===== config.mk =====
export PLATFORM = ihp-sg13g2
export DESIGN_NAME = fir_coef_bank_ctrl
export DESIGN_NICKNAME = d
export VERILOG_FILES = /design/src/rtl/fir_cfg_pkg.sv /design/src/rtl/fir_coef_bank.sv /design/src/rtl/fir_coef_bank_ctrl.sv
export SDC_FILE = /design/constraint.sdc
export NUM_CORES = 1
export LEC_CHECK = 0
export ABC_AREA = 1
export ABC_CLOCK_PERIOD_IN_PS = 4500
export BUFFER_PORTS_ARGS = -buffer_cell sg13g2_buf_2
export CAP_MARGIN = 20
export CORE_MARGIN = 17
export CORE_UTILIZATION = 40
export CTS_CLUSTER_DIAMETER = 60
export DETAILED_ROUTE_END_ITERATION = 6
export PLACE_DENSITY = 0.68
export SLEW_MARGIN = 20
export SYNTH_ARGS = -nofsm -noshare
export SYNTH_HDL_FRONTEND = slang
export SYNTH_SLANG_ARGS = --single-unit
export TNS_END_PERCENT = 1

===== constraint.sdc =====
create_clock -name clk -period 4.5 [get_ports clk]
set_input_delay 0.675 -clock clk [delete_from_list [all_inputs] [get_ports clk]]
set_output_delay 0.675 -clock clk [all_outputs]
set_load 0.02 [all_outputs]

===== src/rtl/fir_cfg_pkg.sv =====
// Shared constants and types for the FIR coefficient configuration controller.
// Defines the reset coefficient set, tap-bank layout and controller state encoding.
package fir_cfg_pkg;

  localparam int unsigned NCOEF = 8;
  localparam int unsigned CW    = 12;
  localparam int unsigned AW    = 3;

  typedef logic [CW-1:0]            coef_t;
  typedef logic [NCOEF-1:0][CW-1:0] coef_bank_t;

  // Tap k sits in element [k], so the packed bank flattens with tap k at [k*CW +: CW].
  localparam coef_bank_t DEFAULT_COEF = {
    12'h7FF, 12'h24E, 12'hEF9, 12'hF8B,
    12'h02E, 12'h00F, 12'hFFD, 12'h000
  };

  typedef enum logic [1:0] {
    ST_IDLE   = 2'd0,
    ST_LOAD   = 2'd1,
    ST_ARMED  = 2'd2,
    ST_SETTLE = 2'd3
  } state_e;

  // One-hot tap select; out-of-range addresses select nothing.
  function automatic logic [NCOEF-1:0] addr_mask(input logic [AW-1:0] addr);
    addr_mask = '0;
    if (32'(addr) < NCOEF) addr_mask[addr] = 1'b1;
  endfunction

endpackage


===== src/rtl/fir_coef_bank.sv =====
// Active/shadow coefficient register pair. Writes go to the shadow bank; a swap
// exchanges the banks in one cycle so the FIR never sees a partially updated set.
module fir_coef_bank
  import fir_cfg_pkg::*;
(
  input  logic                  clk,
  input  logic                  rst,
  input  logic                  wr_en_i,
  input  logic [AW-1:0]         wr_addr_i,
  input  logic [CW-1:0]         wr_data_i,
  input  logic                  swap_i,
  output logic [NCOEF*CW-1:0]   coe_flat_o
);

  coef_bank_t active_q;
  coef_bank_t shadow_q;
  logic       wr_hit;

  assign wr_hit = wr_en_i && (|addr_mask(wr_addr_i));

  // Swapping exchanges rather than copies, so the retired set becomes the new shadow.
  always_ff @(posedge clk or posedge rst) begin
    if (rst) begin
      active_q <= DEFAULT_COEF;
      shadow_q <= '0;
    end else if (swap_i) begin
      active_q <= shadow_q;
      shadow_q <= active_q;
    end else if (wr_hit) begin
      shadow_q[wr_addr_i] <= wr_data_i;
    end
  end

  assign coe_flat_o = active_q;

endmodule


===== src/rtl/fir_coef_bank_ctrl.sv =====
// Coefficient configuration controller: collects tap writes into the shadow bank,
// swaps banks on a sample boundary and suppresses FIR output until it has settled.
module fir_coef_bank_ctrl
  import fir_cfg_pkg::*;
#(
  parameter int unsigned LATENCY       = 4,
  parameter bit          FLUSH_ON_SWAP = 1'b1
) (
  input  logic                clk,
  input  logic                rst,
  input  logic                sample_en,
  input  logic                cfg_valid,
  output logic                cfg_ready,
  input  logic [AW-1:0]       cfg_addr,
  input  logic [CW-1:0]       cfg_data,
  input  logic                cfg_last,
  output logic [NCOEF*CW-1:0] coe_flat,
  output logic                fir_clr,
  output logic                yout_valid,
  output logic                bank_sel,
  output logic                cfg_err,
  output logic                busy
);

  localparam logic [4:0] SETTLE_LAST = 5'(2*NCOEF + LATENCY - 1);

  state_e             state_q, state_d;
  logic [NCOEF-1:0]   mask_q, mask_d;
  logic [NCOEF-1:0]   mask_wr;
  logic [4:0]         cnt_q, cnt_d;
  logic [LATENCY-1:0] vld_q;
  logic               err_q, err_d;
  logic               clr_q;
  logic               sel_q;
  logic               wr_acc;
  logic               swap;

  assign cfg_ready = (state_q == ST_IDLE) || (state_q == ST_LOAD);
  assign busy      = (state_q == ST_ARMED) || (state_q == ST_SETTLE);
  assign wr_acc    = cfg_valid && cfg_ready;
  assign swap      = (state_q == ST_ARMED) && sample_en;
  assign mask_wr   = mask_q | addr_mask(cfg_addr);

  // A cfg_last write arriving in IDLE is judged exactly as if it came in LOAD.
  always_comb begin
    state_d = state_q;
    mask_d  = mask_q;
    cnt_d   = cnt_q;
    err_d   = 1'b0;
    case (state_q)
      ST_IDLE, ST_LOAD: begin
        if (wr_acc) begin
          mask_d  = mask_wr;
          state_d = ST_LOAD;
          if (cfg_last) begin
            if (&mask_wr) begin
              state_d = ST_ARMED;
            end else begin
              err_d   = 1'b1;
              mask_d  = '0;
              state_d = ST_IDLE;
            end
          end
        end
      end
      ST_ARMED: begin
        if (sample_en) begin
          mask_d  = '0;
          cnt_d   = '0;
          state_d = ST_SETTLE;
        end
      end
      ST_SETTLE: begin
        if (sample_en && (cnt_q != '1)) cnt_d = cnt_q + 5'd1;
        if (cnt_d >= SETTLE_LAST) state_d = ST_IDLE;
      end
      default: state_d = ST_IDLE;
    endcase
  end

  always_ff @(posedge clk or posedge rst) begin
    if (rst) begin
      state_q <= ST_IDLE;
      mask_q  <= '0;
      cnt_q   <= '0;
      err_q   <= 1'b0;
      clr_q   <= 1'b0;
      sel_q   <= 1'b0;
      vld_q   <= '0;
    end else begin
      state_q <= state_d;
      mask_q  <= mask_d;
      cnt_q   <= cnt_d;
      err_q   <= err_d;
      clr_q   <= swap && FLUSH_ON_SWAP;
      if (swap) sel_q <= ~sel_q;
      vld_q   <= {vld_q[LATENCY-2:0], sample_en};
    end
  end

  fir_coef_bank u_bank (
    .clk        (clk),
    .rst        (rst),
    .wr_en_i    (wr_acc),
    .wr_addr_i  (cfg_addr),
    .wr_data_i  (cfg_data),
    .swap_i     (swap),
    .coe_flat_o (coe_flat)
  );

  assign fir_clr    = clr_q;
  assign cfg_err    = err_q;
  assign bank_sel   = sel_q;
  assign yout_valid = vld_q[LATENCY-1] && (state_q != ST_SETTLE) && !swap;

endmodule


==> impl_metrics.env, run 1 <==
export IMPL_ioPinCount=122
export IMPL_synth_nets=1080
export IMPL_cts_setup_buffers=0
export IMPL_hold_violations=0
export IMPL_startpoint_type="primary input"
export IMPL_place_inst=1225
export IMPL_wl_metal2_um=18030
export IMPL_dr_wl_metal4_um=414
export IMPL_antenna_cells=0
export IMPL_cts_resized=0
export IMPL_rsz0062_at_grt="false"
export IMPL_total_leakage_power_nw=1562
export IMPL_port_buffers=121
export IMPL_place_gp_congestion=0.4880
export IMPL_ys_ff_latch=214
export IMPL_cts_htree_levels=3
export IMPL_cts_root_buf="buf_8"
export IMPL_vias=7382
export IMPL_slew_headroom_pct=64.26
export IMPL_yosys_area_top_type_share_pct=59.09
export IMPL_critical_path_class="primary input to output pin"
export IMPL_cts_tree="built"
export IMPL_synth_area_leader_cell="dfrbpq_1"
export IMPL_wl_um=34770
export IMPL_cts_hold_fix_buffers=0
export IMPL_ys_types=27
export IMPL_fin_tns_setup_ps=0
export IMPL_nets=1286
export IMPL_cts_sinks=214
export IMPL_setup_ws_ps=2138
export IMPL_initial_utilization_pct=40.59
export IMPL_overflow=0
export IMPL_synth_seq_area_share_pct=59.09
export IMPL_die_height_um=244.6
export IMPL_core_area_um2=43710
export IMPL_p_int_mw=5.398
export IMPL_clock_path_buffers=3
export IMPL_post_drt_wl_per_cell_um=27.20
export IMPL_top_usage_layer="Metal2"
export IMPL_num_rows=55
export IMPL_arrival_ps=1690
export IMPL_hold_ws_ps=191.4
export IMPL_antenna_found_initial=0
export IMPL_setup_viol=0
export IMPL_period_needed_ps=2362
export IMPL_clkPwrFrac_pct=26.3
export IMPL_p_per_area_nw_per_um2=337.8
export IMPL_cts_inserted_buffers=39
export IMPL_hpwl_um=26020
export IMPL_share_comb_of_total_power_pct=17.2
export IMPL_yosys_warnings=1
export IMPL_grt_usage_pct=7.726
export IMPL_synth_area_top_cells="dfrbpq_1, inv_1, a21oi_1"
export IMPL_drtIter0Drc=331
export IMPL_skew_ps=6.422
export IMPL_drt_vias_per_instance=5.776
export IMPL_final_antenna_net_count=0
export IMPL_metal3_usage_pct=13.03
export IMPL_fillers=2550
export IMPL_drcViolationCount=0
export IMPL_utilization_pct=47.28
export IMPL_seqPwrFrac_pct=56.5
export IMPL_drive_above_1_share_pct=17.45
export IMPL_grt_pass1_wl_um=53480
export IMPL_drv_fanout=0
export IMPL_dieArea_um2=59830
export IMPL_route_metal3_wl_um=16320
export IMPL_clock_latency_ps=290
export IMPL_max_stage_delay_ps=220
export IMPL_stdcell_area_um2=20660
export IMPL_status="finished clean"
export IMPL_syn_area_per_cell_um2=16.74
export IMPL_fp_dieW_um=244.6
export IMPL_metal2_usage_pct=18.37
export IMPL_grt_max_degree=9
export IMPL_n_tap_cell=0
export IMPL_cap_viol_max_count=0
export IMPL_path_cells="buf_2 > inv_1 > nor2_2 > inv_4 > buf_1 > buf_1 > and3_1 > buf_2"
export IMPL_ir_drop_mv=3.656
export IMPL_fmax_mhz=423.4
export IMPL_slew_viol_final=0
export IMPL_syn_cell_area_um2=17740
export IMPL_crit_fanout=7
export IMPL_clk_pin_slew_ps=20
export IMPL_place_ws_ps=1916
export IMPL_slowest_stage="buf_1"
export IMPL_worst_slew_pin_slew_ps=896.1
export IMPL_fin_cells=1278
export IMPL_syn_inst=1060
export IMPL_totalPowerFinal_mw=6.981
export IMPL_area_growth_pct=16.46
export IMPL_p_sw_mw=1.582
export IMPL_end_kind="output pin"
export IMPL_critPathRequiredTime_ps=3830
export IMPL_metal4_usage_pct=0.01461
export IMPL_fin_crit_sh_pct=52.49
export IMPL_min_path_type="flop to flop"
export IMPL_place_area_um2=18860
export IMPL_drt_first_pass_iters=4
export IMPL_grt_pass1_vias=7876
export IMPL_switching_share_pct=22.66
synth_stat cells:
cell        n
a21o_1      1
a21oi_1   106
a21oi_2     4
a22oi_1    19
and3_1      2
buf_1      13
buf_16      2
buf_2      37
buf_4       8
buf_8       6
dfrbpq_1  214
inv_1     187
inv_2       5
inv_4       5
inv_8       1
mux2_1     15
nand2_1   108
nand2_2     1
nand3_1    21
nand3b_1    1
nor2_1    104
nor2_2      3
nor2b_1    12
nor3_1     52
nor3_2     33
o21ai_1    99
xor2_1      1
worst paths after layout:
path / from / end / slack [ps] / cells past startpoint
max reg2reg: state_q[1] / u_bank.coe_flat_o[24] / 2380 / 13
min reg2reg: vld_q[0] / vld_q[1] / 190 / 0
max in group asynchronous: rst / u_bank.coe_flat_o[39] / 2750 / 7
min in group asynchronous: rst / vld_q[2] / 650 / 2
min: vld_q[0] / vld_q[1] / 190 / 0
max: sample_en / yout_valid / 2140 / 8
cell families (layout without fill, tap and decap cells):
kind of cell | after synthesis | count (layout) | share of synthesized area [%]
AO/OA/AOI/OAI | 229 | 229 | 12.04
XOR/XNOR | 1 | 1 | 0.08181
buffers and inverters | 264 | 482 | 10.74
flip-flops | 214 | 214 | 59.09
multiplexers | 15 | 15 | 1.534
AND/OR/NAND/NOR | 337 | 337 | 16.52
cell usage in the layout (no fill, tap or decap), drive strengths merged:
| cell type | instances |
|---|---|
| nor3 | 85 |
| a21o | 1 |
| mux2 | 15 |
| inv | 208 |
| nand2 | 109 |
| a21oi | 110 |
| nor2 | 107 |
| nor2b | 12 |
| xor2 | 1 |
| dfrbpq | 214 |
| nand3 | 21 |
| nand3b | 1 |
| buf | 274 |
| o21ai | 99 |
| and3 | 2 |
| a22oi | 19 |
sequential cells by signal, indices dropped and copies added (netlist names):
signal,count
state_q,2
u_bank.shadow_q,96
cnt_q,5
bank_sel,1
mask_q,8
u_bank.coe_flat_o,96
cfg_err,1
fir_clr,1
vld_q,4
final cells by class:
type / instances / area (µm²) / share of cell area [%]
timing repair buffer: 231 / 1896 / 9.176
sequential: 214 / 10480 / 50.73
inverter: 198 / 1129 / 5.461
clock buffer: 43 / 1733 / 8.385
multi-input combinational: 582 / 5354 / 25.91
clock inverter: 10 / 68.95 / 0.3337
worst max-delay path: cells and delay by family:
kind,cells,cell delay (ps)
buf+inv,6,750
simple gates,2,270
layer usage:
layer   part of all wire [%]  vias to the layer above
Metal1                     -                     3970
Metal2                    52                     3349
Metal3                    47                       63
Metal4                   1.2                        0
Metal5                     0                        -
power groups by stage:
stage | registers [mW] | clock network, mW | logic (mW)
final | 3.94 | 1.84 | 1.20
after global routing | 4.01 | 1.92 | 1.34
after CTS | 3.95 | 1.85 | 1.23
after detailed placement | 3.97 | 0 | 1.23
after global placement | 3.95 | 0 | 1.20
after floorplan | 4.01 | 0 | 0.632
Power figures use the tool's default switching activity.
==> run 2, diff against run 1 <==
--- a/config.mk
+++ b/config.mk
@@ -6,7 +6,7 @@
 export NUM_CORES = 1
 export LEC_CHECK = 0
 export ABC_AREA = 1
-export ABC_CLOCK_PERIOD_IN_PS = 4500
+export ABC_CLOCK_PERIOD_IN_PS = 2000
 export BUFFER_PORTS_ARGS = -buffer_cell sg13g2_buf_2
 export CAP_MARGIN = 20
 export CORE_MARGIN = 17
==> constraint.sdc (replaced) <==
create_clock -name clk -period 2 [get_ports clk]
set_input_delay 0.3 -clock clk [delete_from_list [all_inputs] [get_ports clk]]
set_output_delay 0.3 -clock clk [all_outputs]
set_load 0.02 [all_outputs]
==> impl_metrics.env, run 2 (same netlist as run 1, synthesis figures left out) <==
export IMPL_drt_first_pass_iters=5
export IMPL_utilization_pct=47.70
export IMPL_whs_endpoint="vld_q[0]"
export IMPL_initial_utilization_pct=40.59
export IMPL_fillers=2513
export IMPL_drtIter0Drc=363
export IMPL_cts_tree="built"
export IMPL_min_path_type="primary input to flop"
export IMPL_n_tap_cell=0
export IMPL_drt_vias_per_instance=5.857
export IMPL_critical_path_class="flop to output pin"
export IMPL_switching_share_pct=22.70
export IMPL_cts_sinks=214
export IMPL_hold_path_depth=1
export IMPL_end_kind="output pin"
export IMPL_hold_start="sample_en"
export IMPL_area_growth_pct=17.52
export IMPL_wl_um=35460
export IMPL_period_needed_ps=1798
export IMPL_final_cell_mix="dfrbpq_1, inv_1, buf_2"
export IMPL_place_gp_congestion=0.4974
export IMPL_antenna_cells=0
export IMPL_hold_violations=0
export IMPL_cts_htree_levels=3
export IMPL_overflow=0
export IMPL_cts_setup_buffers=0
export IMPL_clk_pin_slew_ps=20
export IMPL_p_per_area_nw_per_um2=757.8
export IMPL_hpwl_um=26290
export IMPL_cts_inserted_buffers=39
export IMPL_place_area_um2=19030
export IMPL_setup_ws_ps=202.2
export IMPL_fin_crit_sh_pct=89.89
export IMPL_drcViolationCount=0
export IMPL_port_buffers=121
export IMPL_drv_fanout=0
export IMPL_setup_viol=0
export IMPL_layout_commonest_cell="dfrbpq_1"
export IMPL_dieArea_um2=59830
export IMPL_metal3_usage_pct=13.49
export IMPL_slew_headroom_pct=66.70
export IMPL_cts_hold_fix_buffers=0
export IMPL_vias=7544
export IMPL_grt_pass1_vias=7806
export IMPL_metal4_usage_pct=0.08767
export IMPL_fp_dieW_um=244.6
export IMPL_nets=1299
export IMPL_p_sw_mw=3.586
export IMPL_clock_path_buffers=3
export IMPL_clkPwrFrac_pct=26.6
export IMPL_multi_input_area_um2=5354
export IMPL_critPathRequiredTime_ps=1700
export IMPL_arrival_ps=1500
export IMPL_dr_wl_metal4_um=637
export IMPL_die_height_um=244.6
export IMPL_status="finished clean"
export IMPL_route_metal3_wl_um=16870
export IMPL_startpoint_type="flop"
export IMPL_slew_viol_final=0
export IMPL_stdcell_area_um2=20850
export IMPL_rsz0062_at_grt="false"
export IMPL_fmax_mhz=556.2
export IMPL_p_int_mw=12.21
export IMPL_skew_ps=9.414
export IMPL_crit_fanout=8
export IMPL_wl_metal2_um=17950
export IMPL_ioPinCount=122
export IMPL_post_drt_wl_per_cell_um=27.53
export IMPL_clock_latency_ps=290
export IMPL_regArea_um2=10480
export IMPL_grt_pass1_wl_um=54060
export IMPL_r2r_setup_slack_ps=270
export IMPL_regToRegEndpoint="u_bank.coe_flat_o[18]"
export IMPL_cts_resized=0
export IMPL_final_antenna_net_count=0
export IMPL_ir_drop_mv=6.951
export IMPL_top_usage_layer="Metal2"
export IMPL_ff2ff_path_depth=12
export IMPL_seqPwrFrac_pct=56.1
export IMPL_total_leakage_power_nw=1564
export IMPL_place_ws_ps=183.8
export IMPL_antenna_found_initial=0
export IMPL_drive_above_1_share_pct=18.48
export IMPL_cts_root_buf="buf_8"
export IMPL_worst_slew_pin_slew_ps=834.9
export IMPL_share_comb_of_total_power_pct=17.3
export IMPL_core_area_um2=43710
export IMPL_grt_max_degree=9
export IMPL_fin_tns_setup_ps=0
export IMPL_num_rows=55
export IMPL_r2r_start="state_q[1]"
export IMPL_grt_usage_pct=7.830
export IMPL_metal2_usage_pct=18.18
export IMPL_totalPowerFinal_mw=15.80
export IMPL_cap_viol_max_count=0
==> run 2: cell types whose count changed in the layout (fill, tap and decap cells not counted) <==
cell / previous run / this run
buf_16: 33 / 34
inv_1: 190 / 188
inv_4: 6 / 7
buf_1: 110 / 107
buf_2: 121 / 133
buf_4: 0 / 2
buf_8: 10 / 12
inv_2: 11 / 8
==> run 2: critical path: stages (launching register included) <==
cell	delay [ps]
dfrbpq_1	250
inv_4	60
nor2_2	110
inv_2	50
nor2_2	150
buf_1	200
inv_4	90
buf_4	100
and3_1	90
buf_2	100
==> run 2: how the worst max path moves through the flow <==
stage                     startpoint             endpoint  cells past startpoint
final                     state_q[1]           yout_valid                      9
after global routing      state_q[1]           yout_valid                      9
after CTS                 state_q[1]           yout_valid                      9
after detailed placement   sample_en   u_bank.shadow_q[1]                      7
after global placement     sample_en  u_bank.shadow_q[85]                      7
after floorplan                  rst             bank_sel                      1
==> run 2: power by group through the flow <==
stage / registers, mW / clock network [mW] / logic (mW)
floorplan: 9.01 / 0 / 1.42
global placement: 8.88 / 0 / 2.74
detailed placement: 8.91 / 0 / 2.79
CTS: 8.87 / 4.24 / 2.81
global route: 8.99 / 4.39 / 3.06
finish: 8.86 / 4.21 / 2.73
==> run 2: layout make-up <==
cell class	instances	share of cell area (%)
repair buffers	244	9.876
clock inverters	6	0.2088
flip-flops and latches	214	50.28
multi-input cells	582	25.68
inverters	198	5.430
clock buffers	44	8.528
==> run 2: per-layer routing <==
metal	up-vias	share of wire [%]
Metal5	-	0
Metal4	0	1.8
Metal3	117	48
Metal2	3431	51
Metal1	3996	-
==> run 2: metrics by stage <==
step	hold WS (ps)	cells
after floorplan	183.6	1060
after global placement	185.2	1237
after detailed placement	184.2	1238
after CTS	104.0	1288
after global routing	96.21	1288
final	132.3	1288
==> run 3, diff against run 2 <==
--- a/config.mk
+++ b/config.mk
@@ -9,11 +9,13 @@
 export ABC_CLOCK_PERIOD_IN_PS = 2000
 export BUFFER_PORTS_ARGS = -buffer_cell sg13g2_buf_2
 export CAP_MARGIN = 20
+export CELL_PAD_IN_SITES_DETAIL_PLACEMENT = 1
+export CELL_PAD_IN_SITES_GLOBAL_PLACEMENT = 1
 export CORE_MARGIN = 17
 export CORE_UTILIZATION = 40
 export CTS_CLUSTER_DIAMETER = 60
 export DETAILED_ROUTE_END_ITERATION = 6
-export PLACE_DENSITY = 0.68
+export PLACE_DENSITY = 0.81
 export SLEW_MARGIN = 20
 export SYNTH_ARGS = -nofsm -noshare
 export SYNTH_HDL_FRONTEND = slang
==> impl_metrics.env, run 3 (same netlist as run 1, synthesis figures left out) <==
export IMPL_grt_usage_pct=8.481
export IMPL_layout_commonest_cell="dfrbpq_1"
export IMPL_critPathRequiredTime_ps=1700
export IMPL_drive_above_1_share_pct=17.69
export IMPL_clk_pin_slew_ps=30
export IMPL_fin_cells=1289
export IMPL_drt_first_pass_iters=4
export IMPL_critical_path_class="flop to output pin"
export IMPL_hold_ws_ps=125.8
export IMPL_die_height_um=244.6
export IMPL_totalPowerFinal_mw=15.84
export IMPL_end_kind="output pin"
export IMPL_min_path_type="primary input to flop"
export IMPL_startpoint_type="flop"
export IMPL_dieArea_um2=59830
export IMPL_slew_viol_final=0
export IMPL_cts_setup_buffers=0
export IMPL_core_area_um2=43710
export IMPL_cts_sinks=214
export IMPL_skew_ps=8.803
export IMPL_setup_ws_ps=231.1
export IMPL_cts_resized=0
export IMPL_vias=7655
export IMPL_clock_path_buffers=3
export IMPL_ioPinCount=122
export IMPL_antenna_cells=0
export IMPL_place_gp_congestion=0.4989
export IMPL_crit_fanout=8
export IMPL_fin_tns_setup_ps=0
export IMPL_hpwl_um=28610
export IMPL_wl_um=38330
export IMPL_port_buffers=121
export IMPL_cts_htree_levels=3
export IMPL_place_area_um2=19000
export IMPL_area_growth_pct=17.20
export IMPL_p_per_area_nw_per_um2=762.0
export IMPL_n_tap_cell=0
export IMPL_final_antenna_net_count=0
export IMPL_overflow=0
export IMPL_place_inst=1237
export IMPL_period_needed_ps=1769
export IMPL_grt_pass1_wl_um=58500
export IMPL_cts_tree="built"
export IMPL_arrival_ps=1470
export IMPL_post_drt_wl_per_cell_um=29.74
export IMPL_setup_viol=0
export IMPL_antenna_found_initial=0
export IMPL_rsz0062_at_grt="false"
export IMPL_initial_utilization_pct=40.59
export IMPL_final_cell_mix="dfrbpq_1, inv_1, buf_2"
export IMPL_stdcell_area_um2=20790
export IMPL_cts_inserted_buffers=39
export IMPL_num_rows=55
export IMPL_cap_viol_max_count=0
export IMPL_cts_root_buf="buf_8"
export IMPL_ir_drop_mv=8.822
export IMPL_fin_crit_sh_pct=88.44
export IMPL_total_leakage_power_nw=1441
export IMPL_drv_fanout=0
export IMPL_drcViolationCount=0
export IMPL_grt_pass1_vias=8275
export IMPL_hold_violations=0
export IMPL_fmax_mhz=565.3
export IMPL_clock_latency_ps=290
export IMPL_drt_vias_per_instance=5.939
export IMPL_utilization_pct=47.58
export IMPL_drtIter0Drc=436
export IMPL_worst_slew_pin_slew_ps=843.2
export IMPL_status="finished clean"
export IMPL_slew_headroom_pct=66.37
export IMPL_grt_max_degree=9
export IMPL_nets=1298
export IMPL_place_ws_ps=254.5
export IMPL_cts_hold_fix_buffers=0
export IMPL_fp_dieW_um=244.6
## run 3: metal layers
metal   vias up  GRT usage (%)  routed length (µm)
Metal5        -              0                   0
Metal4        0         0.1096                 446
Metal3       70          13.83               17390
Metal2     3592          20.67               20500
Metal1     3993              -                   -
## run 3: cell type report
cell class / instances / area, µm²
fill: 2919 / 22910
sequential: 214 / 10480
clock inverter: 9 / 65.32
multi-input combinational: 582 / 5354
timing repair buffer: 243 / 2027
inverter: 198 / 1132
clock buffer: 43 / 1733
## run 3: path summary, 6_finish.rpt
path,depth (start not counted),slack (ps),from,to
min in group asynchronous,3,390,rst,u_bank.shadow_q[29]
max reg2reg,11,240,state_q[1],mask_q[7]
min reg2reg,0,190,vld_q[0],vld_q[1]
max,9,230,state_q[1],yout_valid
min,1,130,sample_en,vld_q[0]
max in group asynchronous,5,1060,rst,u_bank.coe_flat_o[43]
## run 3: critical path, cell delays in order, from the launching register on
cell and delay (ps):
dfrbpq_1 260, inv_4 60, nor2_2 100, inv_2 50, nor2_2 170, buf_8 140, inv_4 50, buf_2 130
and3_1 100, buf_2 110
## run 3: power breakdown
part	internal (mW)	total, mW	switching [mW]
combinational	1.06	2.77	1.71
sequential	8.31	8.92	0.609
clock	2.78	4.16	1.37
